===== config.mk =====
export PLATFORM = ihp-sg13g2
export DESIGN_NAME = instruction_loader
export DESIGN_NICKNAME = d
export VERILOG_FILES = /design/src/rtl/instruction_loader_pkg.sv /design/src/rtl/instruction_loader_word_packer.sv /design/src/rtl/instruction_loader.sv
export SDC_FILE = /design/constraint.sdc
export NUM_CORES = 1
export LEC_CHECK = 0
export ABC_AREA = 1
export ABC_CLOCK_PERIOD_IN_PS = 2250
export BUFFER_PORTS_ARGS = -buffer_cell sg13g2_buf_2
export CAP_MARGIN = 30
export CORE_ASPECT_RATIO = 1.5
export CORE_MARGIN = 20
export CORE_UTILIZATION = 30
export DETAILED_ROUTE_END_ITERATION = 10
export PLACE_DENSITY = 0.59
export SYNTH_ARGS = -nofsm -noshare
export SYNTH_HDL_FRONTEND = slang
export SYNTH_SLANG_ARGS = --single-unit

===== constraint.sdc =====
create_clock -name clk -period 2.25 [get_ports clk]
set_input_delay 0.45 -clock clk [delete_from_list [all_inputs] [get_ports clk]]
set_output_delay 0.45 -clock clk [all_outputs]
set_load 0.05 [all_outputs]

===== src/rtl/instruction_loader_pkg.sv =====
// Shared definitions for the instruction loader: FSM state encoding and frame field widths.
package instruction_loader_pkg;
  localparam int HDR_W  = 16;
  localparam int BYTE_W = 8;

  typedef enum logic [2:0] {
    HDR0  = 3'd0,
    HDR1  = 3'd1,
    DATA  = 3'd2,
    CHK   = 3'd3,
    DONE  = 3'd4,
    ERROR = 3'd5
  } ld_state_e;
endpackage


===== src/rtl/instruction_loader_word_packer.sv =====
// Byte-to-word packer: keeps the three previous bytes and flags the 4th byte of each word.
module loader_word_packer
  import instruction_loader_pkg::*;
(
  input  logic              clk,
  input  logic              reset,
  input  logic              clr,
  input  logic              byte_vld,
  input  logic [BYTE_W-1:0] byte_in,
  output logic [31:0]       word_next,
  output logic              word_last
);
  logic [23:0] shift_q, shift_d;
  logic [1:0]  cnt_q, cnt_d;

  always_comb begin
    shift_d = shift_q;
    cnt_d   = cnt_q;
    if (clr) begin
      shift_d = '0;
      cnt_d   = '0;
    end else if (byte_vld) begin
      shift_d = {shift_q[15:0], byte_in};
      cnt_d   = cnt_q + 2'd1;
    end
  end

  always_ff @(posedge clk or negedge reset) begin
    if (!reset) begin
      shift_q <= '0;
      cnt_q   <= '0;
    end else begin
      shift_q <= shift_d;
      cnt_q   <= cnt_d;
    end
  end

  // The word is complete combinationally with the 4th byte; the top registers it.
  assign word_next = {shift_q, byte_in};
  assign word_last = byte_vld && !clr && (cnt_q == 2'd3);
endmodule


===== src/rtl/instruction_loader.sv =====
// Receives a length-prefixed, XOR-checksummed program image byte stream and writes it
// word by word into instruction RAM, holding the CPU in reset until the image is verified.
module instruction_loader
  import instruction_loader_pkg::*;
#(
  parameter int ADDR_W  = 8,
  parameter int TIMEOUT = 100000
) (
  input  logic              clk,
  input  logic              reset,
  input  logic [BYTE_W-1:0] RxData,
  input  logic              RxValid,
  input  logic              Reload,
  output logic              MemWrite,
  output logic [31:0]       MemAddr,
  output logic [31:0]       MemWData,
  output logic              CpuReset_n,
  output logic              Loading,
  output logic              Error,
  output logic [ADDR_W:0]   WordCount
);
  localparam int TMO_W = $clog2(TIMEOUT + 1);
  localparam logic [HDR_W:0] CAP = (HDR_W+1)'(1) << ADDR_W;

  ld_state_e         state_q, state_d;
  logic [BYTE_W-1:0] hdr_hi_q, hdr_hi_d;
  logic [ADDR_W:0]   wcnt_q, wcnt_d;
  logic [ADDR_W-1:0] widx_q, widx_d;
  logic [BYTE_W-1:0] xor_q, xor_d;
  logic [TMO_W-1:0]  tmo_q, tmo_d;
  logic              we_q, we_d;
  logic [ADDR_W-1:0] addr_q, addr_d;
  logic [31:0]       wdata_q, wdata_d;

  logic              rx;
  logic              pk_vld;
  logic [31:0]       pk_word;
  logic              pk_last;
  logic [HDR_W-1:0]  n_hdr;
  logic              in_frame;

  assign rx       = RxValid && !Reload;
  assign pk_vld   = rx && (state_q == DATA);
  assign n_hdr    = {hdr_hi_q, RxData};
  assign in_frame = (state_q == HDR1) || (state_q == DATA) || (state_q == CHK);

  loader_word_packer u_packer (
    .clk       (clk),
    .reset     (reset),
    .clr       (Reload),
    .byte_vld  (pk_vld),
    .byte_in   (RxData),
    .word_next (pk_word),
    .word_last (pk_last)
  );

  always_comb begin
    state_d  = state_q;
    hdr_hi_d = hdr_hi_q;
    wcnt_d   = wcnt_q;
    widx_d   = widx_q;
    xor_d    = xor_q;
    tmo_d    = tmo_q;
    we_d     = 1'b0;
    addr_d   = addr_q;
    wdata_d  = wdata_q;

    if (Reload) begin
      state_d  = HDR0;
      hdr_hi_d = '0;
      wcnt_d   = '0;
      widx_d   = '0;
      xor_d    = '0;
      tmo_d    = '0;
    end else begin
      if (in_frame) tmo_d = rx ? '0 : tmo_q + TMO_W'(1);

      unique case (state_q)
        HDR0: if (rx) begin
          hdr_hi_d = RxData;
          state_d  = HDR1;
        end
        HDR1: if (rx) begin
          if ({1'b0, n_hdr} > CAP) begin
            state_d = ERROR;
          end else begin
            wcnt_d  = n_hdr[ADDR_W:0];
            state_d = (n_hdr == '0) ? CHK : DATA;
          end
        end
        DATA: if (rx) begin
          xor_d = xor_q ^ RxData;
          if (pk_last) begin
            we_d    = 1'b1;
            addr_d  = widx_q;
            wdata_d = pk_word;
            widx_d  = widx_q + ADDR_W'(1);
            if ({1'b0, widx_q} == wcnt_q - (ADDR_W+1)'(1)) state_d = CHK;
          end
        end
        CHK: if (rx) state_d = (RxData == xor_q) ? DONE : ERROR;
        default: ;
      endcase

      // A byte arriving on the last idle clock still counts as activity.
      if (in_frame && !rx && (tmo_q == TMO_W'(TIMEOUT - 1))) state_d = ERROR;
    end
  end

  always_ff @(posedge clk or negedge reset) begin
    if (!reset) begin
      state_q  <= HDR0;
      hdr_hi_q <= '0;
      wcnt_q   <= '0;
      widx_q   <= '0;
      xor_q    <= '0;
      tmo_q    <= '0;
      we_q     <= 1'b0;
      addr_q   <= '0;
      wdata_q  <= '0;
    end else begin
      state_q  <= state_d;
      hdr_hi_q <= hdr_hi_d;
      wcnt_q   <= wcnt_d;
      widx_q   <= widx_d;
      xor_q    <= xor_d;
      tmo_q    <= tmo_d;
      we_q     <= we_d;
      addr_q   <= addr_d;
      wdata_q  <= wdata_d;
    end
  end

  assign MemWrite   = we_q;
  assign MemAddr    = {{(30-ADDR_W){1'b0}}, addr_q, 2'b00};
  assign MemWData   = wdata_q;
  assign CpuReset_n = (state_q == DONE);
  assign Loading    = in_frame;
  assign Error      = (state_q == ERROR);
  assign WordCount  = wcnt_q;
endmodule


# Word level (Yosys, flattened, before mapping)
# Index checks and enable logic that the tools add are counted.
# word_totals
reg_bits,120
# op_classes
add_sub_neg,4
magnitude_cmp,1
n_eq_ne,16
muxes,37
bitwise,2
n_reduce_logical,26
# ops
op,n
$mux W8,10
$mux W17,3
$mux W24,2
$mux W9,4
$mux W3,9
$add A17 B1 Y17 const B,1
$eq A17 B17 Y1 const B,1
$gt A16 B9 Y1 const B,1
$logic_not A16 Y1,1
$ne A4 B3 Y1 const B,4
$reduce_bool A2 Y1,7
$pmux W3 S4,1
$eq A8 B9 Y1,1
$sub A9 B1 Y9 const B,1
$add A8 B1 Y8 const B,1
$eq A8 B8 Y1,1
$xor A8 B8 Y8,1
$reduce_and A7 Y1,1
$eq A3 B2 Y1 const B,2
$eq A3 B3 Y1 const B,2
$logic_and A1 B1 Y1,6
$mux W1,6
$reduce_and A3 Y1,2
$reduce_bool A6 Y1,1
13 further kinds,17

# Logic depth before layout (Yosys ltp)
# Gate-level depths: netlist (run 1).
# logic_depth
word_depth,10
ltp_mapped,17
ltp_nobuf,16

# Hierarchy
# A second synthesis (run 1) with hierarchy kept.
# unflattened
cells_unflattened,613
area_unflattened_um2,10226.0
# by_module_without_submodules
module,n_inst,cells_each,area_each_um2
instruction_loader,1,489,8170.2
loader_word_packer,1,124,2055.7

# Least setup slack after synthesis (run 1)
# No wires, ideal clock.
# synth_timing
path_type,in2reg
start,input Reload
end,register widx_q[7]
arrival_ns,1.548
slack_ns,0.577
path_stages,15
n_path_buf,3
path_cell_list,buf_4 -> nor2_1 -> nand2_1 -> buf_4 -> nor2_2 -> buf_4 -> nand2_2 -> nor2_2 -> nand2_1 -> nor2_2 -> nand2_1 -> nor2_2 -> nand2_1 -> o21ai_1 -> a21oi_1
# synth_via
elab_chain_cells,7
elab_cells_between_ends,10
cone_classes,mux (1); reduce/logical (9)
# synth_rtl
item,line,rtl
"start, declared",instruction_loader.sv:13,"input logic Reload,"
$logic_not A1 Y1,"instruction_loader_word_packer.sv:40, instruction_loader.sv:42",
$logic_and A1 B1 Y1,instruction_loader.sv:42,assign rx = RxValid && !Reload;
$logic_and A1 B1 Y1,instruction_loader.sv:43,assign pk_vld = rx && (state_q == DATA);
$logic_and A1 B1 Y1 (2 in series),instruction_loader_word_packer.sv:40,assign word_last = byte_vld && !clr && (cnt_q == 2'd3);
$reduce_bool A2 Y1 (no line),-,
$reduce_and A3 Y1 (no line),-,
"end signal, assigned",instruction_loader.sv:125,widx_q <= widx_d;
"end, declared",instruction_loader.sv:28,"logic [ADDR_W-1:0] widx_q, widx_d;"
# Several ways; a longest one is shown, not always the timed one.
# A chain may end at the register's enable or synchronous reset.

# Final worst setup path (run 1)
# layout_timing
start,register state_q[1]
end,register wdata_q[18] (netlist: MemWData[18])
# layout_via
elab_chain_cells,5
# layout_rtl
item,line,rtl
"start, declared",instruction_loader.sv:25,"ld_state_e state_q, state_d;"
"start signal, assigned",instruction_loader.sv:122,state_q <= state_d;
$eq A3 B2 Y1 (*),"instruction_loader.sv:43, instruction_loader.sv:78",
$logic_and A1 B1 Y1,instruction_loader.sv:43,
$logic_and A1 B1 Y1 (2 in series),instruction_loader_word_packer.sv:40,
$reduce_and A4 Y1 (no line) (*),-,
"end signal, assigned",instruction_loader.sv:130,wdata_q <= wdata_d;
"end, declared",instruction_loader.sv:33,"logic [31:0] wdata_q, wdata_d;"
# Mark *: on every way between the ends. The rest lies on a longest branch, timed or not.

==> results of run 1 <==
-- worst register-to-register path, stage delays in order (launching register included) --
cell	delay, ns
dfrbpq_1	0.24
inv_1	0.11
nor3_1	0.16
nand2_1	0.23
nor2_2	0.18
buf_1	0.19
buf_1	0.17
buf_1	0.16
buf_1	0.16
nor2_1	0.06
a21oi_1	0.06
-- routing by layer --
layer | wire length, microns | track usage, % | part of all wire, %
Metal4 | 160 | 0 | 0.83
Metal5 | 0 | 0 | 0
Metal3 | 8320 | 8.29 | 43
Metal2 | 10800 | 13.8 | 56
-- final cells by class --
cell class                 instances  area [sq um]  area share, %
clock buffer                      49          1500           12.3
clock inverter                     8          43.5          0.355
inverter                          83           452           3.68
multi-input combinational        371          3320           27.0
sequential                       120          5880           47.9
tie                               24           174           1.42
timing repair buffer             107           905           7.38
-- placed cells by master, fill, tap and decap left out, drive strengths merged --
cell / Yosys / layout
buf: 40 / 156
dfrbpq: 120 / 120
nand2: 101 / 101
inv: 83 / 91
nor2: 73 / 73
o21ai: 58 / 58
a21oi: 45 / 45
nor3: 25 / 25
tielo: 1 / 24
nand3: 21 / 21
mux2: 10 / 10
xor2: 8 / 8
nand4: 7 / 7
xnor2: 7 / 7
nor2b: 5 / 5
nor4: 4 / 4
nand2b: 3 / 3
a21o: 2 / 2
and2: 1 / 1
and3: 1 / 1
-- flip-flops by register name (all words and copies together), names as in the netlist --
name,flops
hdr_hi_q,8
tmo_q,17
MemWData,32
WordCount,9
u_packer.cnt_q,2
xor_q,8
state_q,3
widx_q,8
MemWrite,1
addr_q,8
u_packer.shift_q,24
-- worst min path at each step --
stage	start	end	slack, ns	depth (start not counted)
finish	u_packer.shift_q[14]	u_packer.shift_q[14]	0.29	2
global route	u_packer.shift_q[17]	u_packer.shift_q[17]	0.29	2
CTS	RxData[0]	hdr_hi_q[0]	0.28	3
detailed placement	u_packer.shift_q[15]	u_packer.shift_q[15]	0.28	2
global placement	u_packer.shift_q[11]	u_packer.shift_q[11]	0.28	2
floorplan	u_packer.cnt_q[1]	u_packer.cnt_q[1]	0.26	2
-- power by group --
part	internal (W)	switching [W]
logic	0.000239	0.000551
registers	0.00308	0.0000659
clock network	0.00211	0.000825
-- per-stage QoR --
stage,instances,cell area (sq um),worst slack (ns)
floorplan,639,10200,0.577
global placement,705,10700,0.304
detailed placement,705,10700,0.268
CTS,762,12300,0.423
global route,762,12300,0.208
finish,762,12300,0.415
-- cell families after synthesis --
group | Yosys count | synth area share, %
AOI/OAI and AO/OA | 105 | 9.62
xor gates and xnor gates | 15 | 2.17
buffers and inverters | 124 | 8.27
DFF | 120 | 58.6
muxes | 10 | 1.81
other | 1 | 0.0723
and+or+nand+nor | 241 | 19.5
==> results.tsv, run 1 <==
stage	metric	value	unit
grt	largest net degree at the start of global routing	17	
setup_path	Crit Path Max Fanout	7	
setup_path	CP arrival	2.07	ns
placed_design	global placer's final weighted congestion	0.521	
setup_path	worst setup path start	state_q[1]	
synthesis	Seq/Total Area, Yosys	58.6	%
timing	final setup vio count	0	
layout	layout cell share with drive strength beyond 1	17.3	%
timing	Hold WS	0.286	ns
setup_path	crit end category	flop	
setup_path	Slowest-stage cell, CP	dfrbpq_1	
layout	number of antenna repair diodes	0	
setup_path	CP Launch Type	flop	
setup_path	worst endpoint required time	2.49	ns
pwr	LEAKAGE	1350	nW
detailed_routing	vias per inst	5.56	
setup_path	reg-to-reg endpoint	MemWData[18]	
clocking	CTS root buf	buf_8	
layout	nets@finish	768	
synthesis	synthesis-stage register bit count	120	
timing	fmax	545	MHz
floorplanning	row count	58	
grt	vias in the first global route	4451	
timing	Slew @ Worst Pin	0.333	ns
layout	Layout Utilization	37.6	%
layout	Filler Cells Inserted	2046	
detailed_routing	wire length per cell	25.3	microns
placed_design	HPWL after DPL	14800	microns
clocking	CTS H-tree depth	5	
clocking	CTS hold repair buffers	0	
pwr	Power Dens Cells	560	nW/um^2
timing	setup TNS after final layout	0	ns
flow_run	max-cap violation count	0	
timing	Final Cycle Share	81.5	%
pwr	Final Total Pwr	0.00687	W
timing	RSZ-0062 raised after global routing	false	
status	status	finished with violations	
clocking	Clk Latency, worst-skew pair	0.37	ns
clocking	CTS tree	built	
setup_path	r2r startpoint	state_q[1]	
setup_path	crit path buf inv count	5	
layout	Syn-to-layout area delta	22.4	%
clocking	total setup buffers inserted after CTS	0	
timing	worst rel slew slack	86.7	%
detailed_routing	DRC	0	
setup_path	CP max stage delay	0.24	ns
placed_design	number of I/O port buffers	64	
detailed_routing	vias	4236	
floorplanning	Tapcells	0	
setup_path	Crit path max-delay family	buffers and inverters	
timing	Final Hold Viols	0	
synthesis	mapped cell area	10000	sq um
floorplanning	core area	32600	sq um
grt	first-pass GRT wire length	30000	microns
detailed_routing	initial DRC count	156	
setup_path	critical path cell sequence	inv_1 -> nor3_1 -> nand2_1 -> nor2_2 -> buf_1 -> buf_1 -> buf_1 -> buf_1 -> nor2_1 -> a21oi_1	
setup_path	Stages on worst setup path	10	
detailed_routing	Routed WL	19300	microns
min_path	worst hold path type	reg -> reg	
grt	grt ovf	0	
timing	Max Clock Skew	0.00875	ns
setup_path	setup slack, reg-to-reg	0.42	ns
setup_path	Crit Path Category	reg -> reg	
floorplanning	starting density of the core	30.8	%
synthesis	number of distinct library cells after synthesis	27	
detailed_routing	antenna-violating nets left	0	
clocking	Clock Sinks	120	
setup_path	most used cell, CP	buf_1	
synthesis	Synth top cells by count	dfrbpq_1 (120), nand2_1 (97), inv_1 (83)	
grt	Overall Global Routing Usage	5.37	%
setup_path	worst r2r path cells	10	
clocking	cts bufs inserted	49	
timing	max-slew violation count	0	
synthesis	Synth warnings	1	
timing	max-fanout violation count	1	
floorplanning	I/O Pins	89	
clocking	CTS max path bufs	3	
synthesis	syn_area_per_cell	16.3	sq um
synthesis	largest area contributor in the netlist	dfrbpq_1	
timing	minimum clock period	1.83	ns
grt	antenna violations before repair	0	
synthesis	Synth area leaders	dfrbpq_1 (59%), nand2_1 (7.0%), o21ai_1 (5.2%)	
synthesis	Main synth FF type	dfrbpq_1	
synthesis	top-area cell type share of the netlist area	58.6	%
status	failing checks	max-fanout violations	
detailed_routing	Pre-Repair DR Iteration Count	4	
floorplanning	DIE AREA	50000	sq um
pwr	Worst VDD drop	11600	uV
synthesis	Post-Syn Instances	616	
floorplanning	die height	264	microns
floorplanning	DIE WIDTH	189	microns
synthesis	most frequent cell after synthesis	dfrbpq_1	
setup_path	worst setup path end	MemWData[18]	
clocking	post-cts sizing count	0	
clocking	Clk pin slew, worst setup/hold paths	0.02	ns
(Power assumes the default switching activity.)
==> inputs of run 2 (changes only) <==
Settings changed: ABC_CLOCK_PERIOD_IN_PS 2250 to 1700.
Clock period 2.25 ns to 1.7 ns, I/O delays scaled along.
==> run 2 against run 1 <==
Cell count increased by 4.2%; clock power grew 32%; the flow still finishes with violations (max-fanout violations); largest power group unchanged; sequential share of layout area decreased by 0.96 points; global-route usage rose by 0.13 points; sequential power increased by 32%.
==> results.tsv, run 2 (synthesis results as in run 1) <==
stage	metric	value	unit	change
setup_path	CP arrival	1.77	ns	was 2.07 ns
grt	first-pass GRT wire length	30900	microns	was 30000 microns
floorplanning	I/O Pins	89		unchanged
placed_design	number of I/O port buffers	64		unchanged
layout	max reg flops	32		unchanged
timing	setup TNS after final layout	0	ns	unchanged
setup_path	worst endpoint required time	1.94	ns	was 2.49 ns
layout	number of antenna repair diodes	0		unchanged
clocking	CTS root buf	buf_8		unchanged
pwr	LEAKAGE	1320	nW	was 1350 nW
timing	setup ws final	0.176	ns	was 0.415 ns
setup_path	crit end category	flop		unchanged
setup_path	worst r2r path cells	9		was 10
placed_design	HPWL after DPL	15100	microns	was 14800 microns
detailed_routing	initial DRC count	187		was 156
timing	Slew @ Worst Pin	0.329	ns	was 0.333 ns
grt	vias in the first global route	4582		was 4451
timing	Final Cycle Share	89.6	%	was 81.5%
layout	commonest cells after routing, fill and taps aside	dfrbpq_1 (118), nand2_1 (95), inv_1 (90), buf_1 (70), buf_2 (68)		was dfrbpq_1 (120), nand2_1 (97), inv_1 (91), buf_2 (67), nor2_1 (66)
layout	area of the multi-input gates	3330	sq um	was 3320 sq um
setup_path	Crit Path Max Fanout	8		was 7
pwr	Clock power frac	42.5	%	was 42.8%
pwr	Psw	0.00193	W	was 0.00144 W
status	failing checks	max-fanout violations		unchanged
grt	Overall Global Routing Usage	5.50	%	was 5.37%
detailed_routing	DRC	0		unchanged
detailed_routing	Pre-Repair DR Iteration Count	4		unchanged
setup_path	Slowest-stage cell, CP	dfrbpq_1		unchanged
setup_path	Crit path max-delay family	buffers and inverters		unchanged
status	status	finished with violations		unchanged
setup_path	critical path cell sequence	nor3_1 -> nand2_2 -> nor2_2 -> buf_1 -> buf_1 -> buf_1 -> buf_1 -> nor2_1 -> a21oi_1		was inv_1 -> nor3_1 -> nand2_1 -> nor2_2 -> buf_1 -> buf_1 -> buf_1 -> buf_1 -> nor2_1 -> a21oi_1
grt	largest net degree at the start of global routing	17		unchanged
min_path	Hold Path Cell Cnt	3		was 2
timing	Final Hold Viols	0		unchanged
setup_path	most used cell, CP	buf_1		unchanged
pwr	Worst VDD drop	10200	uV	was 11600 uV
timing	minimum clock period	1.52	ns	was 1.83 ns
detailed_routing	Routed WL	19600	microns	was 19300 microns
grt	antenna violations before repair	0		unchanged
timing	Max Clock Skew	0.0155	ns	was 0.00875 ns
flow_run	max-cap violation count	0		unchanged
timing	max-slew violation count	0		unchanged
floorplanning	row count	58		unchanged
floorplanning	Tapcells	0		unchanged
setup_path	CP Launch Type	flop		unchanged
setup_path	CP max stage delay	0.22	ns	was 0.24 ns
placed_design	global placer's final weighted congestion	0.517		was 0.521
placed_design	placed insts	733		was 705
clocking	CTS H-tree depth	5		unchanged
floorplanning	DIE WIDTH	189	microns	unchanged
detailed_routing	vias per inst	5.52		was 5.56
timing	fmax	656	MHz	was 545 MHz
floorplanning	core area	32600	sq um	unchanged
floorplanning	die height	264	microns	unchanged
layout	Post-Layout Cell Count	794		was 762
setup_path	crit path buf inv count	4		was 5
detailed_routing	vias	4385		was 4236
clocking	cts bufs inserted	49		unchanged
pwr	Comb power frac	12.3	%	was 11.5%
timing	worst rel slew slack	86.9	%	was 86.7%
floorplanning	starting density of the core	30.8	%	unchanged
layout	most common cell after layout, fill and taps aside	dfrbpq_1		unchanged
grt	grt ovf	0		unchanged
pwr	Switching Share	21.1	%	was 21.0%
clocking	Clk Latency, worst-skew pair	0.37	ns	about the same
clocking	Clock Sinks	120		unchanged
setup_path	Crit Path Category	reg -> reg		unchanged
pwr	Flop pwr share	45.2	%	was 45.7%
layout	Syn-to-layout area delta	24.9	%	was 22.4%
detailed_routing	antenna-violating nets left	0		unchanged
detailed_routing	wire length per cell	24.6	microns	was 25.3 microns
clocking	CTS tree	built		unchanged
min_path	worst hold path type	in -> reg		was reg -> reg
floorplanning	DIE AREA	50000	sq um	unchanged
layout	Layout Utilization	38.4	%	was 37.6%
clocking	CTS max path bufs	3		unchanged
setup_path	Stages on worst setup path	9		was 10
timing	max-fanout violation count	1		unchanged
pwr	Int Power	0.00724	W	was 0.00543 W
layout	register area	5880	sq um	about the same
layout	nets@finish	800		was 768
clocking	Clk pin slew, worst setup/hold paths	0.02	ns	about the same
layout	Filler Cells Inserted	2083		was 2046
placed_design	Placement Setup Slack	-0.0433	ns	was 0.268 ns
pwr	Power Dens Cells	731	nW/um^2	was 560 nW/um^2
timing	final setup vio count	0		unchanged
layout	layout cell share with drive strength beyond 1	17.5	%	was 17.3%
## run 2: per-stage QoR
step	power (W)	area, sq um	hold WS [ns]
4_1_cts	0.00918	12500	0.162
5_1_grt	0.00952	12500	0.174
3_3_place_gp	0.00526	10900	0.278
6_report	0.00917	12500	0.180
2_1_floorplan	0.00493	10200	0.265
3_5_place_dp	0.00527	10900	0.280
## run 2: power by group through the flow
stage	combinational (W)	clock, W	sequential, W
after floorplan	0.000706	0	0.00423
after global placement	0.00109	0	0.00417
after detailed placement	0.00110	0	0.00417
after CTS	0.00110	0.00393	0.00414
after global routing	0.00126	0.00411	0.00416
final	0.00113	0.00389	0.00414
## run 2: path summary, 6_finish.rpt
check	from	end	slack (ns)
max	state_q[2]	MemWData[10]	0.18
min in group asynchronous	reset	MemWData[5]	0.24
min	RxData[0]	hdr_hi_q[0]	0.18
max reg2reg	state_q[2]	MemWData[10]	0.18
max in group asynchronous	reset	MemWData[31]	0.94
min reg2reg	u_packer.shift_q[7]	u_packer.shift_q[7]	0.29
## run 2: repair_timing
action	in CTS	in global routing
hold buffers	0	0
endpoints found under the setup margin	0	4
gates resized for setup	0	6
setup buffers	0	4
## run 2: cell type report
type | instances | area share [%]
Clock inverter | 8 | 0.347
Inverter | 83 | 3.62
Tie cell | 24 | 1.39
Sequential cell | 120 | 46.9
Clock buffer | 49 | 12.0
Timing Repair Buffer | 139 | 9.16
Multi-Input combinational cell | 371 | 26.5
## run 2: metal layers
layer	wire length [microns]	track usage, %	up-vias
Metal2	11000	14.6	1936
Metal4	293	0	0
Metal5	0	0	-
Metal1	-	-	2392
Metal3	8320	8.16	57
## run 2: worst min-delay path, cell delays in order
cell,delay [ns]
buf_2,0.08
nand2_1,0.05
o21ai_1,0.04
==> inputs of run 3 (changes only) <==
Settings changed: CORE_MARGIN 20 to 35.
==> run 3 against run 2 <==
The run still ends with max-fanout violations unresolved; non-clock buffer count is 7 lower; sequential share of layout area up 0.22 points; cell count is 0.88% lower; critical path depth unchanged; count of clock-buffer cells in the layout did not move; power is 0.44% lower; die area is 29% higher; critical path type unchanged; largest cell class unchanged.
==> results.tsv, run 3 (synthesis results as in run 1) <==
stage	metric	value	unit	change
status	status	finished with violations		unchanged
status	failing checks	max-fanout violations		unchanged
detailed_routing	initial DRC count	164		was 187
detailed_routing	vias per inst	5.60		was 5.52
floorplanning	DIE WIDTH	219	microns	was 189 microns
layout	most common cell after layout, fill and taps aside	dfrbpq_1		unchanged
clocking	CTS max path bufs	3		unchanged
setup_path	setup slack, reg-to-reg	0.18	ns	about the same
floorplanning	DIE AREA	64500	sq um	was 50000 sq um
layout	commonest cells after routing, fill and taps aside	dfrbpq_1 (120), nand2_1 (96), inv_1 (91), nor2_1 (66), buf_1 (66)		was dfrbpq_1 (118), nand2_1 (95), inv_1 (90), buf_1 (70), buf_2 (68)
grt	first-pass GRT wire length	32500	microns	was 30900 microns
grt	Overall Global Routing Usage	4.51	%	was 5.50%
pwr	Worst VDD drop	17200	uV	was 10200 uV
clocking	cts bufs inserted	49		unchanged
layout	max reg flops	32		unchanged
clocking	CTS H-tree depth	5		unchanged
floorplanning	die height	294	microns	was 264 microns
layout	nets@finish	793		was 800
clocking	Clock Sinks	120		unchanged
timing	setup ws final	0.185	ns	was 0.176 ns
placed_design	number of I/O port buffers	64		unchanged
setup_path	worst r2r path cells	9		unchanged
setup_path	CP arrival	1.76	ns	was 1.77 ns
layout	Syn-to-layout area delta	24.3	%	was 24.9%
min_path	worst hold path type	in -> reg		unchanged
clocking	CTS hold repair buffers	0		unchanged
pwr	LEAKAGE	1330	nW	was 1320 nW
setup_path	r2r startpoint	state_q[2]		unchanged
timing	worst rel slew slack	87.9	%	was 86.9%
setup_path	Crit Path Category	reg -> reg		unchanged
detailed_routing	antenna-violating nets left	0		unchanged
min_path	Hold Crit Start	RxData[1]		was RxData[0]
timing	final setup vio count	0		unchanged
grt	grt ovf	0		unchanged
floorplanning	starting density of the core	30.8	%	unchanged
setup_path	worst setup path start	state_q[2]		unchanged
placed_design	Placement Setup Slack	-0.0217	ns	was -0.0433 ns
setup_path	Crit Path Max Fanout	8		unchanged
layout	Layout Utilization	38.2	%	was 38.4%
placed_design	global placer's final weighted congestion	0.505		was 0.517
placed_design	HPWL after DPL	16800	microns	was 15100 microns
grt	largest net degree at the start of global routing	17		unchanged
timing	minimum clock period	1.52	ns	about the same
grt	antenna violations before repair	0		unchanged
layout	layout cell share with drive strength beyond 1	16.8	%	was 17.5%
timing	Final Hold Viols	0		unchanged
floorplanning	I/O Pins	89		unchanged
timing	Final Cycle Share	89.1	%	was 89.6%
pwr	Final Total Pwr	0.00913	W	was 0.00917 W
clocking	Clk Latency, worst-skew pair	0.36	ns	was 0.37 ns
timing	Max Clock Skew	0.00641	ns	was 0.0155 ns
setup_path	CP Launch Type	flop		unchanged
detailed_routing	vias	4404		was 4385
min_path	Hold Path Cell Cnt	3		unchanged
timing	max-slew violation count	0		unchanged
setup_path	worst endpoint required time	1.94	ns	about the same
clocking	Clk pin slew, worst setup/hold paths	0.02	ns	about the same
layout	number of antenna repair diodes	0		unchanged
grt	vias in the first global route	4615		was 4582
detailed_routing	DRC	0		unchanged
clocking	CTS tree	built		unchanged
detailed_routing	wire length per cell	27.0	microns	was 24.6 microns
timing	Slew @ Worst Pin	0.305	ns	was 0.329 ns
pwr	Power Dens Cells	732	nW/um^2	was 731 nW/um^2
timing	max-fanout violation count	1		unchanged
detailed_routing	Pre-Repair DR Iteration Count	5		was 4
floorplanning	core area	32600	sq um	unchanged
clocking	CTS root buf	buf_8		unchanged
flow_run	max-cap violation count	0		unchanged
floorplanning	row count	58		unchanged
detailed_routing	Routed WL	21200	microns	was 19600 microns
timing	RSZ-0062 raised after global routing	false		
timing	Hold WS	0.179	ns	was 0.180 ns
timing	fmax	660	MHz	was 656 MHz
floorplanning	Tapcells	0		unchanged
timing	setup TNS after final layout	0	ns	unchanged
setup_path	crit end category	flop		unchanged
==> run 3: cell count changes in the layout (fill, tap and decap cells not counted), moves of 2 or more <==
cell      delta
buf_1        -4
buf_2        -3
dfrbpq_1     +2
dfrbpq_2     -2
==> run 3: where the power goes <==
| group | total (W) | internal, W | switching (W) |
|---|---|---|---|
| registers | 0.00414 | 0.00407 | 0.0000703 |
| logic | 0.00110 | 0.000347 | 0.000755 |
| clock network | 0.00388 | 0.00280 | 0.00109 |
| total | 0.00913 | 0.00722 | 0.00191 |
==> run 3: path summary, 6_finish.rpt <==
| kind | endpoint |
|---|---|
| setup / recovery | MemWData[8] |
| hold / removal | hdr_hi_q[1] |
| setup reg to reg | MemWData[8] |
| hold reg to reg | u_packer.shift_q[8] |
| max in group asynchronous | addr_q[2] |
| min in group asynchronous | MemWData[6] |
==> run 3: worst max-delay path: stages, from the launching register on <==
cell and delay (ns):
dfrbpq_1 0.21, nor3_1 0.19, nand2_2 0.10, nor2_2 0.11, buf_1 0.16, buf_1 0.17, buf_1 0.15, buf_1 0.17
nor2_1 0.06, a21oi_1 0.06
==> run 3: cell type report <==
cell class | count | area, sq um
clock buffers | 49 | 1500
clock inverters | 8 | 43.5
fillers | 2069 | 20200
inverters | 83 | 452
multi-input cells | 371 | 3320
flip-flops and latches | 120 | 5880
tie cells | 24 | 174
repair buffers | 132 | 1090
==> run 3: timing repair <==
action | in CTS | in global routing
gates resized for setup | 0 | 2
setup buffers | 0 | 1
endpoints found under the setup margin | 0 | 6
==> run 3: per-layer routing <==
layer	track usage [%]	up-vias	wire length [microns]
Metal5	0	-	0
Metal4	0	0	354
Metal3	6.76	53	8790
Metal2	11.8	1971	12100
Metal1	-	2380	-
==> run 3: metrics by stage <==
step,area (sq um),instances
finish,12500,787
global route,12500,787
CTS,12500,786
detailed placement,10900,729
global placement,10900,729
floorplan,10200,639
